Note: the PDK is modified. The flow below ran on ASAP7 with modified .lib files, in which the cells' delays, pin capacitances and power were randomly rescaled. The results are therefore not those of the original ASAP7. The other PDK files (.lef, .gds, wire RC) are unchanged.

[config.mk]
export PLATFORM = asap7
export DESIGN_NAME = i2s_rx_framer_flat
export DESIGN_NICKNAME = d
export VERILOG_FILES = /design/src/rtl/i2s_rx_framer_if.sv /design/src/rtl/i2s_rx_framer.sv /design/src/flat_wrapper.sv
export SDC_FILE = /design/constraint.sdc
export NUM_CORES = 1
export LEC_CHECK = 0
export ABC_CLOCK_PERIOD_IN_PS = 550
export BUFFER_PORTS_ARGS = -buffer_cell BUFx2_ASAP7_75t_R
export CAP_MARGIN = 20
export CORE_AREA = 1.5 1.5 15.3 15.5
export CORNER = TC
export CTS_BUF_LIST = BUFx8_ASAP7_75t_R
export CTS_CLUSTER_SIZE = 14
export DETAILED_ROUTE_END_ITERATION = 16
export DIE_AREA = 0 0 16.8 17
export HOLD_SLACK_MARGIN = 2.0
export PLACE_DENSITY = 0.82
export SLEW_MARGIN = 20
export SYNTH_ARGS = -nofsm -noshare
export SYNTH_HDL_FRONTEND = slang
export SYNTH_SLANG_ARGS = --single-unit
export TC_NLDM_LIB_FILES = /design/modified/asap7sc7p5t_AO_RVT_TT_nldm_211120.lib /design/modified/asap7sc7p5t_INVBUF_RVT_TT_nldm_220122.lib /design/modified/asap7sc7p5t_OA_RVT_TT_nldm_211120.lib /design/modified/asap7sc7p5t_SIMPLE_RVT_TT_nldm_211120.lib /design/modified/asap7sc7p5t_SEQ_RVT_TT_nldm_220123.lib
[constraint.sdc]
# times in ps, capacitances in fF
create_clock -name clk -period 550 [get_ports clk]
set_input_delay 0 -clock clk [delete_from_list [all_inputs] [get_ports clk]]
set_output_delay 0 -clock clk [all_outputs]
set_load 5 [all_outputs]
[src/rtl/i2s_rx_framer_if.sv]
// Sample stream from the I2S receive framer to the audio driver interface.
// Master drives valid/data, slave returns ready; transfer on valid && ready at posedge clk.
interface i2s_rx_framer_if #(
    parameter int unsigned DATA_SIZE = 28
) ();
    logic                 source_valid;
    logic [DATA_SIZE-1:0] source_data;
    logic                 source_ready;

    modport master (
        output source_valid,
        output source_data,
        input  source_ready
    );

    modport slave (
        input  source_valid,
        input  source_data,
        output source_ready
    );
endinterface

[src/rtl/i2s_rx_framer.sv]
// I2S receive framer: oversamples BCLK/LRCLK/SDATA in the clk domain and queues tagged words.
// Define I2S_RX_SEQ_TAG_EN to carry a 3-bit sequence tag in word bits [26:24].
module i2s_rx_framer #(
    parameter int unsigned SAMPLE_BITS = 24,
    parameter int unsigned DATA_SIZE   = 28,
    parameter int unsigned FIFO_DEPTH  = 4
) (
    input  logic                   clk,
    input  logic                   rst,
    input  logic                   enable,
    input  logic                   i2s_bclk,
    input  logic                   i2s_lrclk,
    input  logic                   i2s_sdata,
    i2s_rx_framer_if.master        src,
    output logic                   overflow,
    input  logic                   clear_overflow
);

    localparam int unsigned CNT_W = (SAMPLE_BITS > 1) ? $clog2(SAMPLE_BITS) : 1;
    localparam int unsigned PTR_W = (FIFO_DEPTH > 1) ? $clog2(FIFO_DEPTH) : 1;
    localparam int unsigned OCC_W = PTR_W + 1;
    localparam int unsigned TAG_W = 3;

    typedef enum logic [1:0] {
        S_IDLE  = 2'd0,
        S_SKIP  = 2'd1,
        S_SHIFT = 2'd2,
        S_WAIT  = 2'd3
    } state_t;

    // Input synchronisers plus BCLK history for edge detection
    logic bclk_s1, bclk_s2, bclk_d;
    logic lr_s1, lr_s2, lr_prev;
    logic sd_s1, sd_s2;

    always_ff @(posedge clk or negedge rst) begin
        if (!rst) begin
            bclk_s1 <= 1'b0;
            bclk_s2 <= 1'b0;
            bclk_d  <= 1'b0;
            lr_s1   <= 1'b0;
            lr_s2   <= 1'b0;
            sd_s1   <= 1'b0;
            sd_s2   <= 1'b0;
        end else begin
            bclk_s1 <= i2s_bclk;
            bclk_s2 <= bclk_s1;
            bclk_d  <= bclk_s2;
            lr_s1   <= i2s_lrclk;
            lr_s2   <= lr_s1;
            sd_s1   <= i2s_sdata;
            sd_s2   <= sd_s1;
        end
    end

    logic strobe_c;
    logic lr_change_c;

    assign strobe_c    = bclk_s2 & ~bclk_d;
    assign lr_change_c = strobe_c & (lr_s2 != lr_prev);

    // Word select as seen at the previous bit strobe
    always_ff @(posedge clk or negedge rst) begin
        if (!rst) begin
            lr_prev <= 1'b0;
        end else if (strobe_c) begin
            lr_prev <= lr_s2;
        end
    end

    state_t             state, state_nx;
    logic [CNT_W-1:0]   bit_cnt;
    logic [SAMPLE_BITS-1:0] sample;
    logic               frame_ch;
    logic               last_bit_c;
    logic               push_c;
    logic               shift_c;
    logic               restart_c;

    assign last_bit_c = (bit_cnt == CNT_W'(SAMPLE_BITS - 1));

    always_ff @(posedge clk or negedge rst) begin
        if (!rst) begin
            state <= S_IDLE;
        end else begin
            state <= state_nx;
        end
    end

    always_comb begin
        state_nx = state;
        if (!enable) begin
            state_nx = S_IDLE;
        end else if (strobe_c) begin
            case (state)
                S_IDLE:  if (lr_change_c) state_nx = S_SKIP;
                S_SKIP:  state_nx = lr_change_c ? S_SKIP : S_SHIFT;
                S_SHIFT: begin
                    if (lr_change_c)     state_nx = S_SKIP;
                    else if (last_bit_c) state_nx = S_WAIT;
                end
                S_WAIT:  if (lr_change_c) state_nx = S_SKIP;
                default: state_nx = S_IDLE;
            endcase
        end
    end

    // A word select change anywhere restarts the slot; a change mid-SHIFT discards the partial sample
    always_comb begin
        push_c    = 1'b0;
        shift_c   = 1'b0;
        restart_c = 1'b0;
        if (enable && strobe_c) begin
            case (state)
                S_SHIFT: begin
                    if (lr_change_c) begin
                        restart_c = 1'b1;
                    end else begin
                        shift_c = 1'b1;
                        push_c  = last_bit_c;
                    end
                end
                default: restart_c = lr_change_c;
            endcase
        end
    end

    always_ff @(posedge clk or negedge rst) begin
        if (!rst) begin
            frame_ch <= 1'b0;
            bit_cnt  <= '0;
            sample   <= '0;
        end else begin
            if (restart_c) begin
                frame_ch <= lr_s2;
            end
            if (state == S_SKIP) begin
                bit_cnt <= '0;
            end else if (shift_c) begin
                bit_cnt <= bit_cnt + CNT_W'(1);
                sample  <= {sample[SAMPLE_BITS-2:0], sd_s2};
            end
        end
    end

    logic [TAG_W-1:0] tag_c;

`ifdef I2S_RX_SEQ_TAG_EN
    logic [TAG_W-1:0] tag_q;

    // Counts every completed slot, including words later dropped on overflow
    always_ff @(posedge clk or negedge rst) begin
        if (!rst) begin
            tag_q <= '0;
        end else if (push_c) begin
            tag_q <= tag_q + TAG_W'(1);
        end
    end

    assign tag_c = tag_q;
`else
    assign tag_c = '0;
`endif

    logic [DATA_SIZE-1:0] word_c;

    assign word_c = DATA_SIZE'({frame_ch, tag_c, sample[SAMPLE_BITS-2:0], sd_s2});

    logic [DATA_SIZE-1:0] mem [FIFO_DEPTH];
    logic [PTR_W-1:0]     wr_ptr, rd_ptr, rd_nx_c;
    logic [OCC_W-1:0]     occ, occ_nx_c, remain_c;
    logic                 pop_c, full_c, wr_en_c, drop_c;
    logic [DATA_SIZE-1:0] head_c;

    assign pop_c    = src.source_valid & src.source_ready;
    assign full_c   = (occ == OCC_W'(FIFO_DEPTH));
    assign wr_en_c  = push_c & (~full_c | pop_c);
    assign drop_c   = push_c & full_c & ~pop_c;
    assign rd_nx_c  = rd_ptr + PTR_W'(pop_c);
    assign remain_c = occ - OCC_W'(pop_c);
    assign occ_nx_c = remain_c + OCC_W'(wr_en_c);

    // Next head: surviving entry if any, otherwise the word written into an empty queue
    always_comb begin
        head_c = '0;
        if (remain_c != '0) begin
            head_c = mem[rd_nx_c];
        end else if (wr_en_c) begin
            head_c = word_c;
        end
    end

    always_ff @(posedge clk) begin
        if (wr_en_c) begin
            mem[wr_ptr] <= word_c;
        end
    end

    always_ff @(posedge clk or negedge rst) begin
        if (!rst) begin
            wr_ptr           <= '0;
            rd_ptr           <= '0;
            occ              <= '0;
            src.source_valid <= 1'b0;
            src.source_data  <= '0;
        end else begin
            if (wr_en_c) begin
                wr_ptr <= wr_ptr + PTR_W'(1);
            end
            rd_ptr           <= rd_nx_c;
            occ              <= occ_nx_c;
            src.source_valid <= (occ_nx_c != '0);
            src.source_data  <= head_c;
        end
    end

    // Sticky drop flag; a new drop takes priority over a clear in the same cycle
    always_ff @(posedge clk or negedge rst) begin
        if (!rst) begin
            overflow <= 1'b0;
        end else if (drop_c) begin
            overflow <= 1'b1;
        end else if (clear_overflow) begin
            overflow <= 1'b0;
        end
    end

endmodule

[src/flat_wrapper.sv]
// flat-port wrapper written by rule: the top's interface ports become plain ports
module i2s_rx_framer_flat 
#(
    parameter int unsigned SAMPLE_BITS = 24,
    parameter int unsigned DATA_SIZE   = 28,
    parameter int unsigned FIFO_DEPTH  = 4
)
  (clk, rst, enable, i2s_bclk, i2s_lrclk, i2s_sdata, overflow, clear_overflow, src_source_valid, src_source_data, src_source_ready);
  i2s_rx_framer_if #(.DATA_SIZE(DATA_SIZE)) src_i ();
  input  logic clk;
  input  logic rst;
  input  logic enable;
  input  logic i2s_bclk;
  input  logic i2s_lrclk;
  input  logic i2s_sdata;
  output logic overflow;
  input  logic clear_overflow;
  output wire logic [$bits(src_i.source_valid)-1:0] src_source_valid;
  output wire logic [$bits(src_i.source_data)-1:0] src_source_data;
  input wire logic [$bits(src_i.source_ready)-1:0] src_source_ready;
  assign src_source_valid = src_i.source_valid;
  assign src_source_data = src_i.source_data;
  assign src_i.source_ready = src_source_ready;
  i2s_rx_framer #(.SAMPLE_BITS(SAMPLE_BITS), .DATA_SIZE(DATA_SIZE), .FIFO_DEPTH(FIFO_DEPTH)) u_core (.clk(clk), .rst(rst), .enable(enable), .i2s_bclk(i2s_bclk), .i2s_lrclk(i2s_lrclk), .i2s_sdata(i2s_sdata), .src(src_i), .overflow(overflow), .clear_overflow(clear_overflow));
endmodule
[asap7_excerpts/config.mk]
# From asap7/config.mk (excerpt)
# The design's config.mk overrides what is set with ?=.
export DONT_USE_CELLS          = *x1p*_ASAP7* *xp*_ASAP7*
export DONT_USE_CELLS          += SDF* ICG*
export IO_PLACER_H             ?= M4
export IO_PLACER_V             ?= M5
export PLACE_DENSITY ?= 0.60
export MIN_ROUTING_LAYER       ?= M2
export MIN_CLK_ROUTING_LAYER   ?= M4
export MAX_ROUTING_LAYER       ?= M7
[asap7_excerpts/tech.lef]
# From asap7/lef/asap7_tech_1x_201209.lef (excerpt)
LAYER M2
  TYPE ROUTING ;
  DIRECTION HORIZONTAL ;
  WIDTH 0.018 ;
  PITCH 0.045 0.036 ;
END M2
LAYER M3
  TYPE ROUTING ;
  DIRECTION VERTICAL ;
  PITCH 0.036 ;
  WIDTH 0.018 ;
END M3
LAYER M4
  TYPE ROUTING ;
  DIRECTION HORIZONTAL ;
  PITCH 0.048 ;
  WIDTH 0.024 ;
END M4
LAYER M5
  TYPE ROUTING ;
  DIRECTION VERTICAL ;
  PITCH 0.048 ;
  WIDTH 0.024 ;
END M5
LAYER M6
  TYPE ROUTING ;
  DIRECTION HORIZONTAL ;
  PITCH 0.064 ;
  WIDTH 0.032 ;
END M6
LAYER M7
  TYPE ROUTING ;
  DIRECTION VERTICAL ;
  PITCH 0.064 ;
  WIDTH 0.032 ;
  TYPE ROUTING ;
  DIRECTION VERTICAL ;
END M7
# From asap7/lef/asap7sc7p5t_28_R_1x_220121a.lef (excerpt)
SITE asap7sc7p5t
  CLASS CORE ;
  SIZE 0.054 BY 0.270 ;
END asap7sc7p5t
[asap7_excerpts/setRC.tcl]
# From asap7/setRC.tcl (excerpt)
# kohm/um and fF/um, for estimates until the routed wires are extracted.
set_layer_rc -layer M2 -resistance 4.62311E-02 -capacitance 1.84542E-01
set_layer_rc -layer M3 -resistance 3.63251E-02 -capacitance 1.53955E-01
set_layer_rc -layer M4 -resistance 2.03083E-02 -capacitance 1.89434E-01
set_layer_rc -layer M5 -resistance 1.93005E-02 -capacitance 1.71593E-01
set_layer_rc -layer M6 -resistance 1.18619E-02 -capacitance 1.76146E-01
set_layer_rc -layer M7 -resistance 1.25311E-02 -capacitance 1.47030E-01
set_wire_rc -signal -resistance 3.23151E-02 -capacitance 1.73323E-01
set_wire_rc -clock -resistance 5.13971E-02 -capacitance 1.44549E-01
[asap7_excerpts/modified/cells.lib]
/* Modified .lib (not the original ASAP7 values) */
/* An excerpt, not the whole library; the values are the modified ones that the flow read. Cells:
   for some kinds of gate, the type with the most instances after synthesis of the first run. It
   also covers part of the worst setup path after layout of the first run. Delay tables are given
   for some arcs of that path, cut to the rows and columns near its slews and loads. Of an arc's
   conditions, only those that set its delay on the path are kept. Further tables are examples, with
   their first few index points only. Units and nominal conditions, the same in each file, are given
   once. Other cells, attributes and tables are omitted. */
/* /design/modified/asap7sc7p5t_AO_RVT_TT_nldm_211120.lib (modified) */
library (asap7sc7p5t_AO_RVT_TT_nldm_211120) {
  delay_model : table_lookup;
  capacitive_load_unit (1,ff);
  leakage_power_unit : "1pW";
  time_unit : "1ps";
  voltage_unit : "1V";
  nom_voltage : 0.7;
  lu_table_template (delay_template_7x7_x1) {
    variable_1 : input_net_transition;
    variable_2 : total_output_net_capacitance;
  }
  cell (AO21x1_ASAP7_75t_R) {
    area : 0.08748;
    leakage_power () {
      value : 105.56;
    }
    pin (Y) {
      direction : output;
      function : "(A1 * A2) + (B)";
      max_capacitance : 46.08;
      timing () {
        related_pin : "A1";
        timing_sense : positive_unate;
        timing_type : combinational;
        cell_rise (delay_template_7x7_x1) {
          index_1 ("5, 10");
          index_2 ("0.72, 1.44");
          values ( \
            "19.8576, 23.7552", \
            "21.1771, 25.0728" \
          );
        }
      }
    }
    pin (A1) {
      direction : input;
      capacitance : 0.45594;
    }
    pin (A2) {
      direction : input;
      capacitance : 0.467416;
    }
    pin (B) {
      direction : input;
      capacitance : 0.468004;
    }
  }
}
/* /design/modified/asap7sc7p5t_INVBUF_RVT_TT_nldm_220122.lib (modified) */
library (asap7sc7p5t_INVBUF_RVT_TT_nldm_211120) {
  lu_table_template (delay_template_7x7_x1) {
    variable_1 : input_net_transition;
    variable_2 : total_output_net_capacitance;
  }
  cell (BUFx2_ASAP7_75t_R) {
    area : 0.0729;
    leakage_power () {
      value : 69.5773;
    }
    pin (Y) {
      direction : output;
      function : "A";
      max_capacitance : 92.16;
    }
    pin (A) {
      direction : input;
      capacitance : 0.438109;
    }
  }
  cell (BUFx3_ASAP7_75t_R) {
    area : 0.08748;
    pin (Y) {
      direction : output;
      function : "A";
      max_capacitance : 92.16;
      timing () {
        related_pin : "A";
        timing_sense : positive_unate;
        timing_type : combinational;
        cell_rise (delay_template_7x7_x1) {
          index_1 ("10, 20");
          index_2 ("11.52, 23.04");
          values ( \
            "30.3423, 45.0894", \
            "33.3708, 48.1232" \
          );
        }
      }
    }
    pin (A) {
      direction : input;
      capacitance : 0.516264;
    }
  }
  cell (INVx1_ASAP7_75t_R) {
    area : 0.04374;
    leakage_power () {
      value : 21.4867;
    }
    pin (Y) {
      direction : output;
      function : "!A";
      max_capacitance : 46.08;
      timing () {
        related_pin : "A";
        timing_sense : negative_unate;
        timing_type : combinational;
        cell_rise (delay_template_7x7_x1) {
          index_1 ("5, 10");
          index_2 ("0.72, 1.44");
          values ( \
            "6.56179, 9.34919", \
            "8.26439, 11.0351" \
          );
        }
      }
    }
    pin (A) {
      direction : input;
      capacitance : 0.582732;
    }
  }
}
/* /design/modified/asap7sc7p5t_OA_RVT_TT_nldm_211120.lib (modified) */
library (asap7sc7p5t_OA_RVT_TT_nldm_211120) {
  lu_table_template (delay_template_7x7_x1) {
    variable_1 : input_net_transition;
    variable_2 : total_output_net_capacitance;
  }
  power_lut_template (power_template_7x7_x1) {
    variable_1 : input_transition_time;
    variable_2 : total_output_net_capacitance;
  }
  cell (OA21x2_ASAP7_75t_R) {
    area : 0.10206;
    leakage_power () {
      value : 83.5763;
    }
    pin (Y) {
      direction : output;
      function : "(A1 * B) + (A2 * B)";
      max_capacitance : 92.16;
      timing () {
        related_pin : "A2";
        timing_sense : positive_unate;
        timing_type : combinational;
        cell_fall (delay_template_7x7_x1) {
          index_1 ("40, 80, 160");
          index_2 ("1.44, 2.88, 5.76");
          values ( \
            "26.0543, 28.7016, 33.0828", \
            "32.6261, 35.4363, 39.9716", \
            "41.8299, 44.8492, 49.6292" \
          );
        }
      }
      internal_power () {
        related_pin : "B";
        when : "(!A1 * A2)";
        rise_power (power_template_7x7_x1) {
          index_1 ("5, 10, 20");
          index_2 ("1.44, 2.88");
          values ( \
            "0.212824, 0.223108", \
            "0.208287, 0.218261", \
            "0.203159, 0.207777" \
          );
        }
      }
    }
    pin (A1) {
      direction : input;
      capacitance : 0.582418;
    }
    pin (A2) {
      direction : input;
      capacitance : 0.614136;
    }
    pin (B) {
      direction : input;
      capacitance : 0.601287;
    }
  }
}
/* /design/modified/asap7sc7p5t_SIMPLE_RVT_TT_nldm_211120.lib (modified) */
library (asap7sc7p5t_SIMPLE_RVT_TT_nldm_211120) {
  lu_table_template (delay_template_7x7_x1) {
    variable_1 : input_net_transition;
    variable_2 : total_output_net_capacitance;
  }
  power_lut_template (power_template_7x7_x1) {
    variable_1 : input_transition_time;
    variable_2 : total_output_net_capacitance;
  }
  cell (AND3x1_ASAP7_75t_R) {
    area : 0.08748;
    leakage_power () {
      value : 51.3876;
    }
    pin (Y) {
      direction : output;
      function : "(A * B * C)";
      max_capacitance : 46.08;
    }
    pin (A) {
      direction : input;
      capacitance : 0.542575;
    }
    pin (B) {
      direction : input;
      capacitance : 0.508774;
    }
    pin (C) {
      direction : input;
      capacitance : 0.508107;
    }
  }
  cell (AND4x1_ASAP7_75t_R) {
    area : 0.10206;
    pin (Y) {
      direction : output;
      function : "(A * B * C * D)";
      max_capacitance : 46.08;
      timing () {
        related_pin : "A";
        timing_sense : positive_unate;
        timing_type : combinational;
        cell_rise (delay_template_7x7_x1) {
          index_1 ("80, 160");
          index_2 ("0.72, 1.44, 2.88");
          values ( \
            "36.1589, 39.744, 45.813", \
            "45.2378, 48.8817, 54.9775" \
          );
        }
      }
    }
    pin (A) {
      direction : input;
      capacitance : 0.54705;
    }
    pin (B) {
      direction : input;
      capacitance : 0.508319;
    }
    pin (C) {
      direction : input;
      capacitance : 0.50536;
    }
    pin (D) {
      direction : input;
      capacitance : 0.522357;
    }
  }
  cell (NAND2x1_ASAP7_75t_R) {
    area : 0.08748;
    leakage_power () {
      value : 82.112;
    }
    pin (Y) {
      direction : output;
      function : "(!A) + (!B)";
      max_capacitance : 46.08;
      timing () {
        related_pin : "A";
        timing_sense : negative_unate;
        timing_type : combinational;
        cell_fall (delay_template_7x7_x1) {
          index_1 ("20, 40, 80, 160");
          index_2 ("5.76, 11.52, 23.04, 46.08");
          values ( \
            "20.1746, 33.0144, 58.6992, 110.012", \
            "23.9284, 36.8866, 62.5829, 113.736", \
            "29.7799, 44.1896, 70.0016, 121.073", \
            "38.1762, 55.7392, 84.6245, 136.446" \
          );
        }
      }
      internal_power () {
        related_pin : "B";
        rise_power (power_template_7x7_x1) {
          index_1 ("5, 10");
          index_2 ("0.72, 1.44, 2.88");
          values ( \
            "0.288904, 0.300396, 0.309704", \
            "0.277538, 0.286542, 0.296957" \
          );
        }
      }
    }
    pin (A) {
      direction : input;
      capacitance : 0.980281;
    }
    pin (B) {
      direction : input;
      capacitance : 0.980428;
    }
  }
  cell (NOR2x1_ASAP7_75t_R) {
    area : 0.08748;
    leakage_power () {
      value : 37.7489;
    }
    pin (Y) {
      direction : output;
      function : "(!A * !B)";
      max_capacitance : 46.08;
      timing () {
        related_pin : "A";
        timing_sense : negative_unate;
        timing_type : combinational;
        cell_rise (delay_template_7x7_x1) {
          index_1 ("5, 10");
          index_2 ("0.72, 1.44");
          values ( \
            "7.12204, 9.27502", \
            "8.27587, 10.4459" \
          );
        }
      }
    }
    pin (A) {
      direction : input;
      capacitance : 1.07146;
    }
    pin (B) {
      direction : input;
      capacitance : 1.08838;
    }
  }
  cell (OR3x1_ASAP7_75t_R) {
    area : 0.08748;
    leakage_power () {
      value : 52.3568;
    }
    pin (Y) {
      direction : output;
      function : "(A) + (B) + (C)";
      max_capacitance : 46.08;
      timing () {
        related_pin : "A";
        timing_sense : positive_unate;
        timing_type : combinational;
        cell_rise (delay_template_7x7_x1) {
          index_1 ("5, 10");
          index_2 ("0.72, 1.44");
          values ( \
            "13.0386, 16.0377", \
            "14.6808, 17.6742" \
          );
        }
      }
    }
    pin (A) {
      direction : input;
      capacitance : 0.573764;
    }
    pin (B) {
      direction : input;
      capacitance : 0.53647;
    }
    pin (C) {
      direction : input;
      capacitance : 0.536748;
    }
  }
  cell (TIEHIx1_ASAP7_75t_R) {
    area : 0.04374;
    leakage_power () {
      value : 0.745308;
    }
    pin (H) {
      direction : output;
      function : "1";
    }
  }
  cell (XNOR2x1_ASAP7_75t_R) {
    area : 0.17496;
    pin (Y) {
      direction : output;
      function : "(A * B) + (!A * !B)";
      max_capacitance : 46.08;
      timing () {
        related_pin : "A";
        timing_sense : positive_unate;
        timing_type : combinational;
        when : "B";
        cell_rise (delay_template_7x7_x1) {
          index_1 ("40, 80, 160");
          index_2 ("0.72, 1.44, 2.88");
          values ( \
            "22.6952, 24.4349, 27.2556", \
            "28.3964, 30.1045, 32.9881", \
            "36.002, 37.8589, 40.8725" \
          );
        }
      }
    }
    pin (A) {
      direction : input;
      capacitance : 1.59554;
    }
    pin (B) {
      direction : input;
      capacitance : 1.59217;
    }
  }
  cell (XNOR2x2_ASAP7_75t_R) {
    area : 0.16038;
    leakage_power () {
      value : 94.6148;
    }
    pin (Y) {
      direction : output;
      function : "(A * B) + (!A * !B)";
      max_capacitance : 92.16;
    }
    pin (A) {
      direction : input;
      capacitance : 1.02129;
    }
    pin (B) {
      direction : input;
      capacitance : 0.987365;
    }
  }
}
/* /design/modified/asap7sc7p5t_SEQ_RVT_TT_nldm_220123.lib (modified) */
library (asap7sc7p5t_SEQ_RVT_TT_nldm_220123) {
  lu_table_template (delay_template_7x7) {
    variable_1 : input_net_transition;
    variable_2 : total_output_net_capacitance;
  }
  power_lut_template (passive_power_template_7x1) {
    variable_1 : input_transition_time;
  }
  cell (DFFASRHQNx1_ASAP7_75t_R) {
    area : 0.37908;
    pin (QN) {
      direction : output;
      function : "IQN";
      max_capacitance : 46.08;
      timing () {
        related_pin : "CLK";
        timing_sense : non_unate;
        timing_type : rising_edge;
        cell_rise (delay_template_7x7) {
          index_1 ("5, 10, 20");
          index_2 ("2.88, 5.76");
          values ( \
            "59.1515, 71.9889", \
            "60.7247, 73.5629", \
            "63.7854, 76.6193" \
          );
        }
      }
    }
    pin (CLK) {
      direction : input;
      capacitance : 0.435125;
    }
    pin (D) {
      direction : input;
      capacitance : 0.527978;
    }
    pin (RESETN) {
      direction : input;
      capacitance : 0.695403;
    }
    pin (SETN) {
      direction : input;
      capacitance : 1.01468;
    }
    ff (IQN,IQNN) {
      clear : "!SETN";
      clocked_on : "CLK";
      next_state : "!D";
      preset : "!RESETN";
    }
  }
  cell (DFFHQNx1_ASAP7_75t_R) {
    area : 0.2916;
    leakage_power () {
      value : 153.924;
    }
    pin (QN) {
      direction : output;
      function : "IQN";
      max_capacitance : 46.08;
    }
    pin (CLK) {
      direction : input;
      capacitance : 0.446252;
      internal_power () {
        when : "(!D * !QN)";
        fall_power (passive_power_template_7x1) {
          index_1 ("5, 10");
          values ( \
            "0.797633, 0.792863" \
          );
        }
      }
    }
    pin (D) {
      direction : input;
      capacitance : 0.525293;
    }
    ff (IQN,IQNN) {
      clocked_on : "CLK";
      next_state : "!D";
    }
  }
}
(results with the modified .lib)
# After elaboration in Yosys (flattened, before gate mapping)
# Memory sizes are Yosys's and may differ from the RTL's.
# Index checks and enable logic that the tools add are counted.
[word_totals]
input_bits = 8
regBits = 76
mem_bits_rw = 100
memories = 1
out_inout_bits = 30
latchBits = 0
rom_bits = 0
[classes]
div_mod_pow = 0
eq_ne = 9
multipliers = 0
n_addsub = 5
reduce_logical = 9
bitwise = 11
magnitude_cmp = 0
shift = 0
muxes = 24
[memory_table]
columns = ["memory", "depth", "width", "read_ports", "rd_clocked_by_memory_dff", "write_ports", "line", "text"]
rows = [
  ["u_core.mem", 4, 25, 1, 0, 1, "i2s_rx_framer.sv:169", "logic [DATA_SIZE-1:0] mem [FIFO_DEPTH];"],
]
[ops]
columns = ["operator", "n"]
rows = [
  ["$mux W28", 2],
  ["$mux W1", 13],
  ["$mux W2", 6],
  ["$mux W5", 2],
  ["$and A1 B1 Y1", 6],
  ["$pmux W2 S3", 1],
  ["$reduce_bool A3 Y1", 2],
  ["$add A5 B1 Y5 const B", 1],
  ["$eq A5 B5 Y1 const B", 1],
  ["$eq A2 B2 Y1 const B", 2],
  ["$ne A4 B2 Y1 const B", 1],
  ["$not A1 Y1", 4],
  ["$reduce_bool A2 Y1", 2],
  ["$add A3 B1 Y3", 1],
  ["$eq A3 B3 Y1 const B", 1],
  ["$ne A3 B2 Y1 const B", 1],
  ["$reduce_and A3 Y1", 1],
  ["$sub A3 B1 Y3", 1],
  ["$add A2 B1 Y2", 1],
  ["$add A2 B1 Y2 const B", 1],
  ["$eq A2 B1 Y1 const B", 1],
  ["$logic_not A2 Y1", 1],
  ["$ne A2 B1 Y1 const B", 1],
  ["$reduce_and A2 Y1", 1],
  ["4 further kinds", 4],
]

# Longest topological paths before layout
# Gate-level depths: netlist of the first run.
[logic_depth]
ltp_word = 9
mapped_depth = 9
depth_no_buf = 5

# Least setup slack after synthesis of the first run
# Ideal clock, no wire load.
[synth_timing]
path_type = "reg-to-reg"
startpoint = "register, netlist name u_core.src.source_valid"
endpoint = "register, netlist name u_core.src.source_data[10]"
path_buffers = 2
stages_incl_launch_ff = 8
t_arrival_ps = 264.7
required_time_ps = 533.3
period_less_slack_ps = 281.4
path_slack_ps = 268.6
path_cell_list = "DFFASRHQNx1 INVx3 AO211x2 AND4x1 AND4x2 BUFx6f AO32x1 BUFx3"
[synth_between]
elab_chain_len = 5
elab_cells_between_ends = 9
cone_classes = "add/sub (2); mux (2); bitwise (3); reduce/logical (1); memory (1)"
[synth_lines]
columns = ["item", "line", "text"]
rows = [
  ["$and A1 B1 Y1 (*)", "i2s_rx_framer.sv:175", "assign pop_c = src.source_valid & src.source_ready;"],
  ["parallel branches: the longest is 3 deep, another holds $mem_v2 Z4 W25", "n/a", ""],
  ["$mux W28 (*)", "i2s_rx_framer.sv:186", "if (remain_c != '0) begin"],
  ["net u_core.head_c[10]", "i2s_rx_framer.sv:173", "logic [DATA_SIZE-1:0] head_c;"],
]
# Mark *: on every way through the listed nets, which the timed path passes.
# A chain may end at the register's enable or synchronous reset.

# Worst setup path in the final report of the first run
[layout_timing]
startpoint = "register u_core.lr_prev"
endpoint = "memory u_core.mem[1][16] in the netlist's numbering"
[layout_between]
elab_chain_len = 8
[layout_lines]
columns = ["item", "line", "text"]
rows = [
  ["from (decl)", "i2s_rx_framer.sv:33", "logic lr_s1, lr_s2, lr_prev;"],
  ["from (signal assigned)", "i2s_rx_framer.sv:67", "lr_prev <= lr_s2;"],
  ["$ne A1 B1 Y1", "i2s_rx_framer.sv:60", "assign lr_change_c = strobe_c & (lr_s2 != lr_prev);"],
  ["$and A1 B1 Y1", "i2s_rx_framer.sv:60", ""],
  ["$mux W1", "i2s_rx_framer.sv:116", "if (lr_change_c) begin"],
  ["$mux W1", "i2s_rx_framer.sv:114", "case (state)"],
  ["$mux W1", "i2s_rx_framer.sv:113", "if (enable && strobe_c) begin"],
  ["$and A1 B1 Y1", "i2s_rx_framer.sv:177", "assign wr_en_c = push_c & (~full_c | pop_c);"],
  ["$mux W1", "i2s_rx_framer.sv:194", "if (wr_en_c) begin"],
  ["$mux W1 (implied by the code)", "i2s_rx_framer.sv:195", "mem[wr_ptr] <= word_c;"],
  ["to (decl)", "i2s_rx_framer.sv:169", ""],
]
# Every way passes these cells.

# Use of the excerpt's cells after synthesis of the first run
[synth_cells_by_type]
columns = ["cell_type", "n", "area_um2"]
rows = [
  ["OA21x2", 153, 15.615],
  ["DFFHQNx1", 100, 29.160],
  ["INVx1", 92, 4.024],
  ["NAND2x1", 88, 7.698],
  ["AO21x1", 79, 6.911],
  ["DFFASRHQNx1", 73, 27.673],
  ["BUFx2", 56, 4.082],
  ["BUFx3", 39, 3.412],
  ["AND3x1", 36, 3.149],
  ["OR3x1", 31, 2.712],
  ["XNOR2x2", 7, 1.123],
  ["NOR2x1", 3, 0.262],
  ["XNOR2x1", 1, 0.175],
  ["AND4x1", 1, 0.102],
  ["TIEHIx1", 1, 0.044],
  ["other types (19)", 109, 12.714],
  ["total", 869, 118.856],
]

# Worst setup path after layout of the first run, arc by arc
# Extracted parasitics: loads include the wires, and delays are computed at the effective capacitance, not at the whole load.
[layout_path_start]
path_type = "reg-to-reg"
launch_clk_at_ps = 57.8
[layout_arcs]
columns = ["cell_type", "pins", "edges", "wire_delay_in_ps", "in_slew_ps", "output_load_fF", "arc_delay_ps", "t_out_ps"]
rows = [
  ["DFFASRHQNx1", "CLK -> QN", "rise -> rise", 0.0, 16.2, 4.48, 69.6, 127.4],
  ["XNOR2x1", "A -> Y", "rise -> rise", 0.4, 49.8, 0.63, 23.9, 151.6],
  ["AND4x2", "D -> Y", "rise -> rise", 0.0, 17.6, 18.54, 64.1, 215.8],
  ["AND4x1", "A -> Y", "rise -> rise", 4.2, 82.9, 1.13, 38.5, 258.5],
  ["BUFx3", "A -> Y", "rise -> rise", 0.1, 16.6, 21.60, 43.3, 301.9],
  ["NAND2x1", "A -> Y", "rise -> fall", 1.7, 69.5, 21.76, 62.6, 366.2],
  ["OA21x2", "A2 -> Y", "fall -> fall", 6.8, 120.4, 0.82, 36.0, 409.0],
]
[layout_capture]
t_arrival_ps = 409.1
required_time_ps = 602.2
path_slack_ps = 193.1

(results with the modified .lib)
==> results of run 1 <==
routing by layer:
| metal | up-vias | wire, µm | track usage (%) |
|---|---|---|---|
| M1 | 2947 | - | - |
| M2 | 4293 | 777 | 21.2 |
| M3 | 458 | 1040 | 18.5 |
| M4 | 43 | 222 | 2.25 |
| M5 | 0 | 38 | 2.08 |
| M6 | 0 | 0 | 0 |
| M7 | - | 0 | 0 |
cell type report:
class / instances / area [µm²]
Tap cell: 102 / 2.97
Inverter: 93 / 4.10
Clock buffer: 20 / 3.50
Multi-Input combinational cell: 504 / 50.1
Fill cell: 956 / 63.1
Timing Repair Buffer: 67 / 5.06
Clock inverter: 12 / 0.700
Tie cell: 76 / 3.32
Sequential cell: 173 / 56.8
repair_timing:
item / in CTS / in global routing
hold endpoints to repair: 50 / 0
setup buffers: 0 / 0
hold buffers: 25 / 0
state kept, by name, summed over array words and instances, names as in the netlist, 2 cells and up:
name	flops
u_core.mem	100
u_core.src.source_data	25
u_core.sample	23
u_core.bit_cnt	5
u_core.occ	3
u_core.rd_ptr	2
u_core.state	2
u_core.wr_ptr	2
tightest hold or removal path, cell delays in order:
cell and delay [ps]:
BUFx2 12, BUFx2 15, BUFx2 15, BUFx2 15, OAI22x1 5, BUFx2 16
report_power, final:
part           leakage, nW  internal [mW]  total [mW]  switching [mW]
Sequential            22.5          0.566       0.586          0.0200
Clock                 2.69          0.124       0.243           0.120
Combinational         42.4          0.219       0.467           0.248
metrics by stage:
stage,setup slack (ps),hold slack [ps]
after global routing,181,5.62
after detailed placement,206,5.63
after floorplan,269,-19.3
final,193,7.55
after global placement,211,5.51
after CTS,200,4.97
worst max-delay path by stage:
stage          slack [ps]  depth (start not counted)                               from                              endpoint
2_1_floorplan         269                          7  u_core.src.source_valid$_DFF_PN0_  u_core.src.source_data[10]$_DFF_PN0_
3_3_place_gp          211                          6         u_core.lr_prev$_DFFE_PN0P_           u_core.mem[1][16]$_DFFE_PP_
3_5_place_dp          206                          6         u_core.lr_prev$_DFFE_PN0P_           u_core.mem[1][15]$_DFFE_PP_
4_1_cts               200                          6         u_core.lr_prev$_DFFE_PN0P_           u_core.mem[1][16]$_DFFE_PP_
5_1_grt               181                          6         u_core.lr_prev$_DFFE_PN0P_           u_core.mem[1][16]$_DFFE_PP_
6_report              193                          6         u_core.lr_prev$_DFFE_PN0P_           u_core.mem[1][16]$_DFFE_PP_
cell usage after synthesis (all sizes together):
library cell	count	share of area (%)
AND4	3	0.28
OR5	5	0.49
AND3	36	2.6
TIELO	1	0.037
OR3	31	2.3
NAND2	88	6.5
NOR2	3	0.22
DFFHQN	100	25
OA211	1	0.098
OAI22	1	0.12
DFFASRHQN	73	23
AOI211	1	0.15
AO21	79	5.8
AO211	1	0.20
INV	93	3.4
BUF	97	6.6
AND5	1	0.098
XNOR2	8	1.1
AO32	25	2.5
TIEHI	1	0.037
AO221	1	0.12
OAI21	52	5.1
AOI21	3	0.29
OR4	3	0.26
OA22	1	0.12
OA21	153	13
XOR2	1	0.13
AND2	6	0.44
OR2	1	0.074
kinds of logic (layout without fill, tap and decap cells):
group | Yosys count | in the layout | share of synthesized area, %
compound gates | 318 | 318 | 27.6
other cells | 2 | 76 | 0.0736
flops | 173 | 173 | 47.8
simple gates | 177 | 177 | 13.3
xor+xnor | 9 | 9 | 1.23
buf+inv | 190 | 192 | 10.0
==> metrics.cfg, run 1 <==
[run_status]
status=completed

[timing]
max_slew_margin_pct=26.3
drv_slew=0
final.min_clock_period_ps=357
fmax_mhz=2800
skew_ps=4.05
hold_violations=0
grt_setup_unrepaired=false
tightest_slew_ps=236
tns_ps=0
period_share_pct=64.9
setup_viol=0

[worst_hold_path]
holdPathEnd=u_core.overflow$_DFFE_PN0P_
whs_path_depth=6
hp-start=clear_overflow
hold_class=input port to register

[placed_design]
place.gp.congestion=0.537
hpwl_mm=1.16
placed_cell_area_um2=121
place_inst=990
port_buffers=34

[power_and_ir_drop]
p_per_area_nw_per_um2=10200
power.total_mw=1.30
ir_worst_vdd_mv=4.18
leakagePower_nw=67.6

[global_route]
grt_pass1_vias=6962
grt_pass1_wl_mm=3.38
grt_max_degree=76
grt.total_usage_pct=9.05
grt-ovfl-total=0

[floorplan]
ios=38
die_w_um=16.8
core-area_um2=190
die_h_um=17
placementRows=51
die_area_um2=286
initial_core_util_pct=62.7

[detailed_routing]
drt-pass1-iter-count=4
routed_wl_mm=2.08
postRouteAntennaNets=0
viasPerCell=7.39
vias=7741
drt_iter0_drc=186
drc=0
routedWlPerCell_um=1.99

[critical_path]
worst-setup-path-type=register to register
r2r_slack_ps=193
cpMaxStageDelayCell=DFFASRHQNx1
cp.arrival_ps=409
worst_path_dominant_cell_family=simple AND/OR/NAND/NOR gates
r2r_cells=6
cp-start-kind=register
crit_fanout=30
cp.required_ps=602
worst-path-buf-inv=1
crit-reg2reg-capture=u_core.mem[1][16]$_DFFE_PP_
slowest_delay_ps=70
end_kind=register
reg2reg_from=u_core.lr_prev$_DFFE_PN0P_
path_cells=XNOR2x1 > AND4x2 > AND4x1 > BUFx3 > NAND2x1 > OA21x2

[finish]
design_area_um2=127
final_common_cell=OA21x2
diodes=0
drive_above_1_share_pct=28.3
fin_nets=940
area_growth_pct=6.46
mostFrequentLayoutCells=OA21x2, DFFHQNx1, INVx1
utilization_pct=66.7
fin_cells=1047

[clock_network]
cts_max_level=4
root_buffer=BUFx8
clkLatencyLatePin_ps=58
clkTransAtPathRegs_ps=16
clk_path_buf_depth=2
cts_resized=0
clkSinkCount=173
cts_buffers=17
cts_tree=done

[synth]
synth-seq-area-share_pct=47.8
yosysWarnings=1
syn_area_per_cell_um2=0.137
synthCells=869
yosysUniqueCellTypes=34
yosys_register_bits=173
syn_area_um2=119

[flow_run]
max-cap-violations=0

(Power assumes the default switching activity.)
==> inputs of run 2 (changes only) <==
--- a/config.mk
+++ b/config.mk
@@ -5,17 +5,18 @@
 export SDC_FILE = /design/constraint.sdc
 export NUM_CORES = 1
 export LEC_CHECK = 0
-export ABC_CLOCK_PERIOD_IN_PS = 550
+export ABC_AREA = 1
+export ABC_CLOCK_PERIOD_IN_PS = 320
 export BUFFER_PORTS_ARGS = -buffer_cell BUFx2_ASAP7_75t_R
 export CAP_MARGIN = 20
-export CORE_AREA = 1.5 1.5 15.3 15.5
+export CORE_AREA = 1.5 1.5 16.6 16.8
 export CORNER = TC
 export CTS_BUF_LIST = BUFx8_ASAP7_75t_R
 export CTS_CLUSTER_SIZE = 14
 export DETAILED_ROUTE_END_ITERATION = 16
-export DIE_AREA = 0 0 16.8 17
+export DIE_AREA = 0 0 18.1 18.3
 export HOLD_SLACK_MARGIN = 2.0
-export PLACE_DENSITY = 0.82
+export PLACE_DENSITY = 0.77
 export SLEW_MARGIN = 20
 export SYNTH_ARGS = -nofsm -noshare
 export SYNTH_HDL_FRONTEND = slang
==> constraint.sdc (replaced) <==
# times in ps, capacitances in fF
create_clock -name clk -period 320 [get_ports clk]
set_input_delay 0 -clock clk [delete_from_list [all_inputs] [get_ports clk]]
set_output_delay 0 -clock clk [all_outputs]
set_load 5 [all_outputs]
(results with the modified .lib)
==> run 2 against run 1 <==
Effect of this change:
- first-iteration DRC count is 31% lower
- clock skew is 1.1 ps higher
- register-to-register slack worse by 160 ps
- critical endpoint is now u_core.wr_ptr[1]$_DFFE_PN0P_
- largest cell class unchanged
- highest routed layer unchanged
==> metrics.cfg, run 2 <==
[run_status]
status=completed

[global_route]
grt_pass1_vias=7277
grt_max_degree=55
grt.total_usage_pct=8.26
grt-ovfl-total=0
grt_pass1_wl_mm=3.56

[detailed_routing]
wl_m4_um=199
drt-pass1-iter-count=4
vias=7812
drt_iter0_drc=129
route.m3.wl_mm=1.10
drc=0
routedWlPerCell_um=1.84
viasPerCell=6.63
wl_m2_um=838
postRouteAntennaNets=0
routed_wl_mm=2.17

[critical_path]
cp.required_ps=361
cpMaxStageDelayCell=DFFASRHQNx1
end_kind=register
slowest_delay_ps=67
worst-path-buf-inv=1
worst_path_dominant_cell_family=simple AND/OR/NAND/NOR gates
worst-setup-path-type=register to register
cp-start-kind=register
cp.arrival_ps=328
crit_fanout=33
path_cells=XNOR2x2 > OAI21x1 > NOR3x1 > NAND2x2 > BUFx6f > NOR2x1 > XOR2x2

[power_and_ir_drop]
ir_worst_vdd_mv=5.72
leakagePower_nw=64.2
p_per_area_nw_per_um2=16800

[finish]
area_growth_pct=8.46
diodes=0
fin_nets=1061
final_common_cell=OAI21x1
drive_above_1_share_pct=15.9
mostFrequentLayoutCells=OAI21x1, INVx1, NAND2x1
top_regs=u_core.mem x100, u_core.src.source_data x25, u_core.sample x23
top_register=u_core.mem
design_area_um2=138
largest_reg_flops=100
fin_cells=1178

[synth]
syn_area_per_cell_um2=0.133
syn_area_um2=127
yosysWarnings=1
synthCells=955
yosys_register_bits=173
synth-seq-area-share_pct=44.7
async_reset_ff_share_pct=42.2
yosys-top-cells-count=OAI21x1, INVx1, NAND2x1
yosysMostFrequentCell=OAI21x1
yosys_most_used_dff=DFFHQNx1
synth_area_leaders=OAI21x1, DFFHQNx1, DFFASRHQNx1
yosysUniqueCellTypes=29
synth_top_area_share_pct=23.6
synth_top_cell_by_area=OAI21x1

[floorplan]
core-area_um2=228
ios=38
initial_core_util_pct=55.8
die_h_um=18.3
die_area_um2=331
placementRows=56
die_w_um=18.1

[timing]
tightest_slew_ps=124
setup_ws_ps=32.7
period_share_pct=89.8
drv_slew=0
tns_ps=0
fmax_mhz=3480
grt_setup_unrepaired=false
max_slew_margin_pct=61.2
setup_viol=0
final.min_clock_period_ps=287
hold_violations=0
skew_ps=5.18

[clock_network]
clkTransAtPathRegs_ps=16
clk_path_buf_depth=2
root_buffer=BUFx8
cts_buffers=17
clkLatencyLatePin_ps=59
clkSinkCount=173
cts_tree=done
cts_max_level=4
post-cts-setup-buffer-count=0

[placed_design]
pre_cts_ws_ps=38.6
place.gp.congestion=0.538
placed_cell_area_um2=132
place_inst=1120
port_buffers=34
hpwl_mm=1.37

[flow_run]
max-cap-violations=0

[worst_hold_path]
hold_class=input port to register

run 2: area by class of cell:
class                   count  area [µm²]
clock buffers              19        3.32
clock inverters            13       0.758
multi-input cells         526        55.2
repair buffers             91        7.84
inverters                 168        7.42
well taps                 112        3.27
flip-flops and latches    173        56.8
tie cells                  76        3.32
fillers                  1236        89.9
run 2: routing by layer:
metal / up-vias / share of wire [%] / GRT usage [%]
M1: 3090 / - / -
M4: 32 / 9.2 / 2.00
M5: 0 / 1.3 / 1.57
M2: 4311 / 39 / 19.9
M7: - / 0 / 0
M6: 0 / 0 / 0
M3: 379 / 51 / 16.8
run 2: worst paths after layout:
path                                         from  cells past startpoint  slack, ps                                   end
hold reg to reg            u_core.sd_s1$_DFF_PN0_                      1         43                u_core.sd_s2$_DFF_PN0_
setup / recovery           u_core.lr_s2$_DFF_PN0_                      7         33          u_core.wr_ptr[1]$_DFFE_PN0P_
min in group asynchronous                     rst                      5          8  u_core.src.source_data[16]$_DFF_PN0_
setup reg to reg           u_core.lr_s2$_DFF_PN0_                      7         33          u_core.wr_ptr[1]$_DFFE_PN0P_
hold / removal                           i2s_bclk                      5          6              u_core.bclk_s1$_DFF_PN0_
max in group asynchronous                     rst                      6        229         u_core.sample[11]$_DFFE_PN0P_
run 2: kinds of logic (layout without fill, tap and decap cells):
logic type / count (synthesis) / count (layout) / synth area share [%]
xor gates and xnor gates: 13 / 13 / 1.64
other: 2 / 76 / 0.0688
and+or+nand+nor: 226 / 226 / 15.9
DFF: 173 / 173 / 44.7
buffers and inverters: 254 / 291 / 11.9
AOI/OAI and AO/OA: 287 / 287 / 25.8
run 2: power by group:
part / internal, mW / switching (mW) / leakage (nW)
Sequential: 0.904 / 0.0363 / 22.3
Clock: 0.203 / 0.207 / 2.59
Combinational: 0.424 / 0.545 / 39.3
Total: 1.53 / 0.788 / 64.2
run 2: repair_timing:
item                                    CTS  global route
endpoints found under the setup margin    0             0
gates resized for setup                   0             0
hold buffers                             26             0
endpoints found under the hold margin    83             0
run 2: worst reg2reg max path, delay by kind of cell (launching register included):
family,cells,stage delay [ps]
AOI/OAI and AO/OA,1,19
xor gates and xnor gates,2,64
buffers and inverters,1,47
DFF,1,67
and+or+nand+nor,3,73
run 2: stage by stage:
step | hold slack (ps) | total power, mW | util [%]
floorplan | -19.3 | 1.80 | -
global placement | 5.60 | 1.93 | 57.9
detailed placement | 5.64 | 1.93 | 57.9
CTS | 2.09 | 2.33 | 60.5
global route | 3.54 | 2.39 | 60.5
finish | 5.67 | 2.32 | 60.5
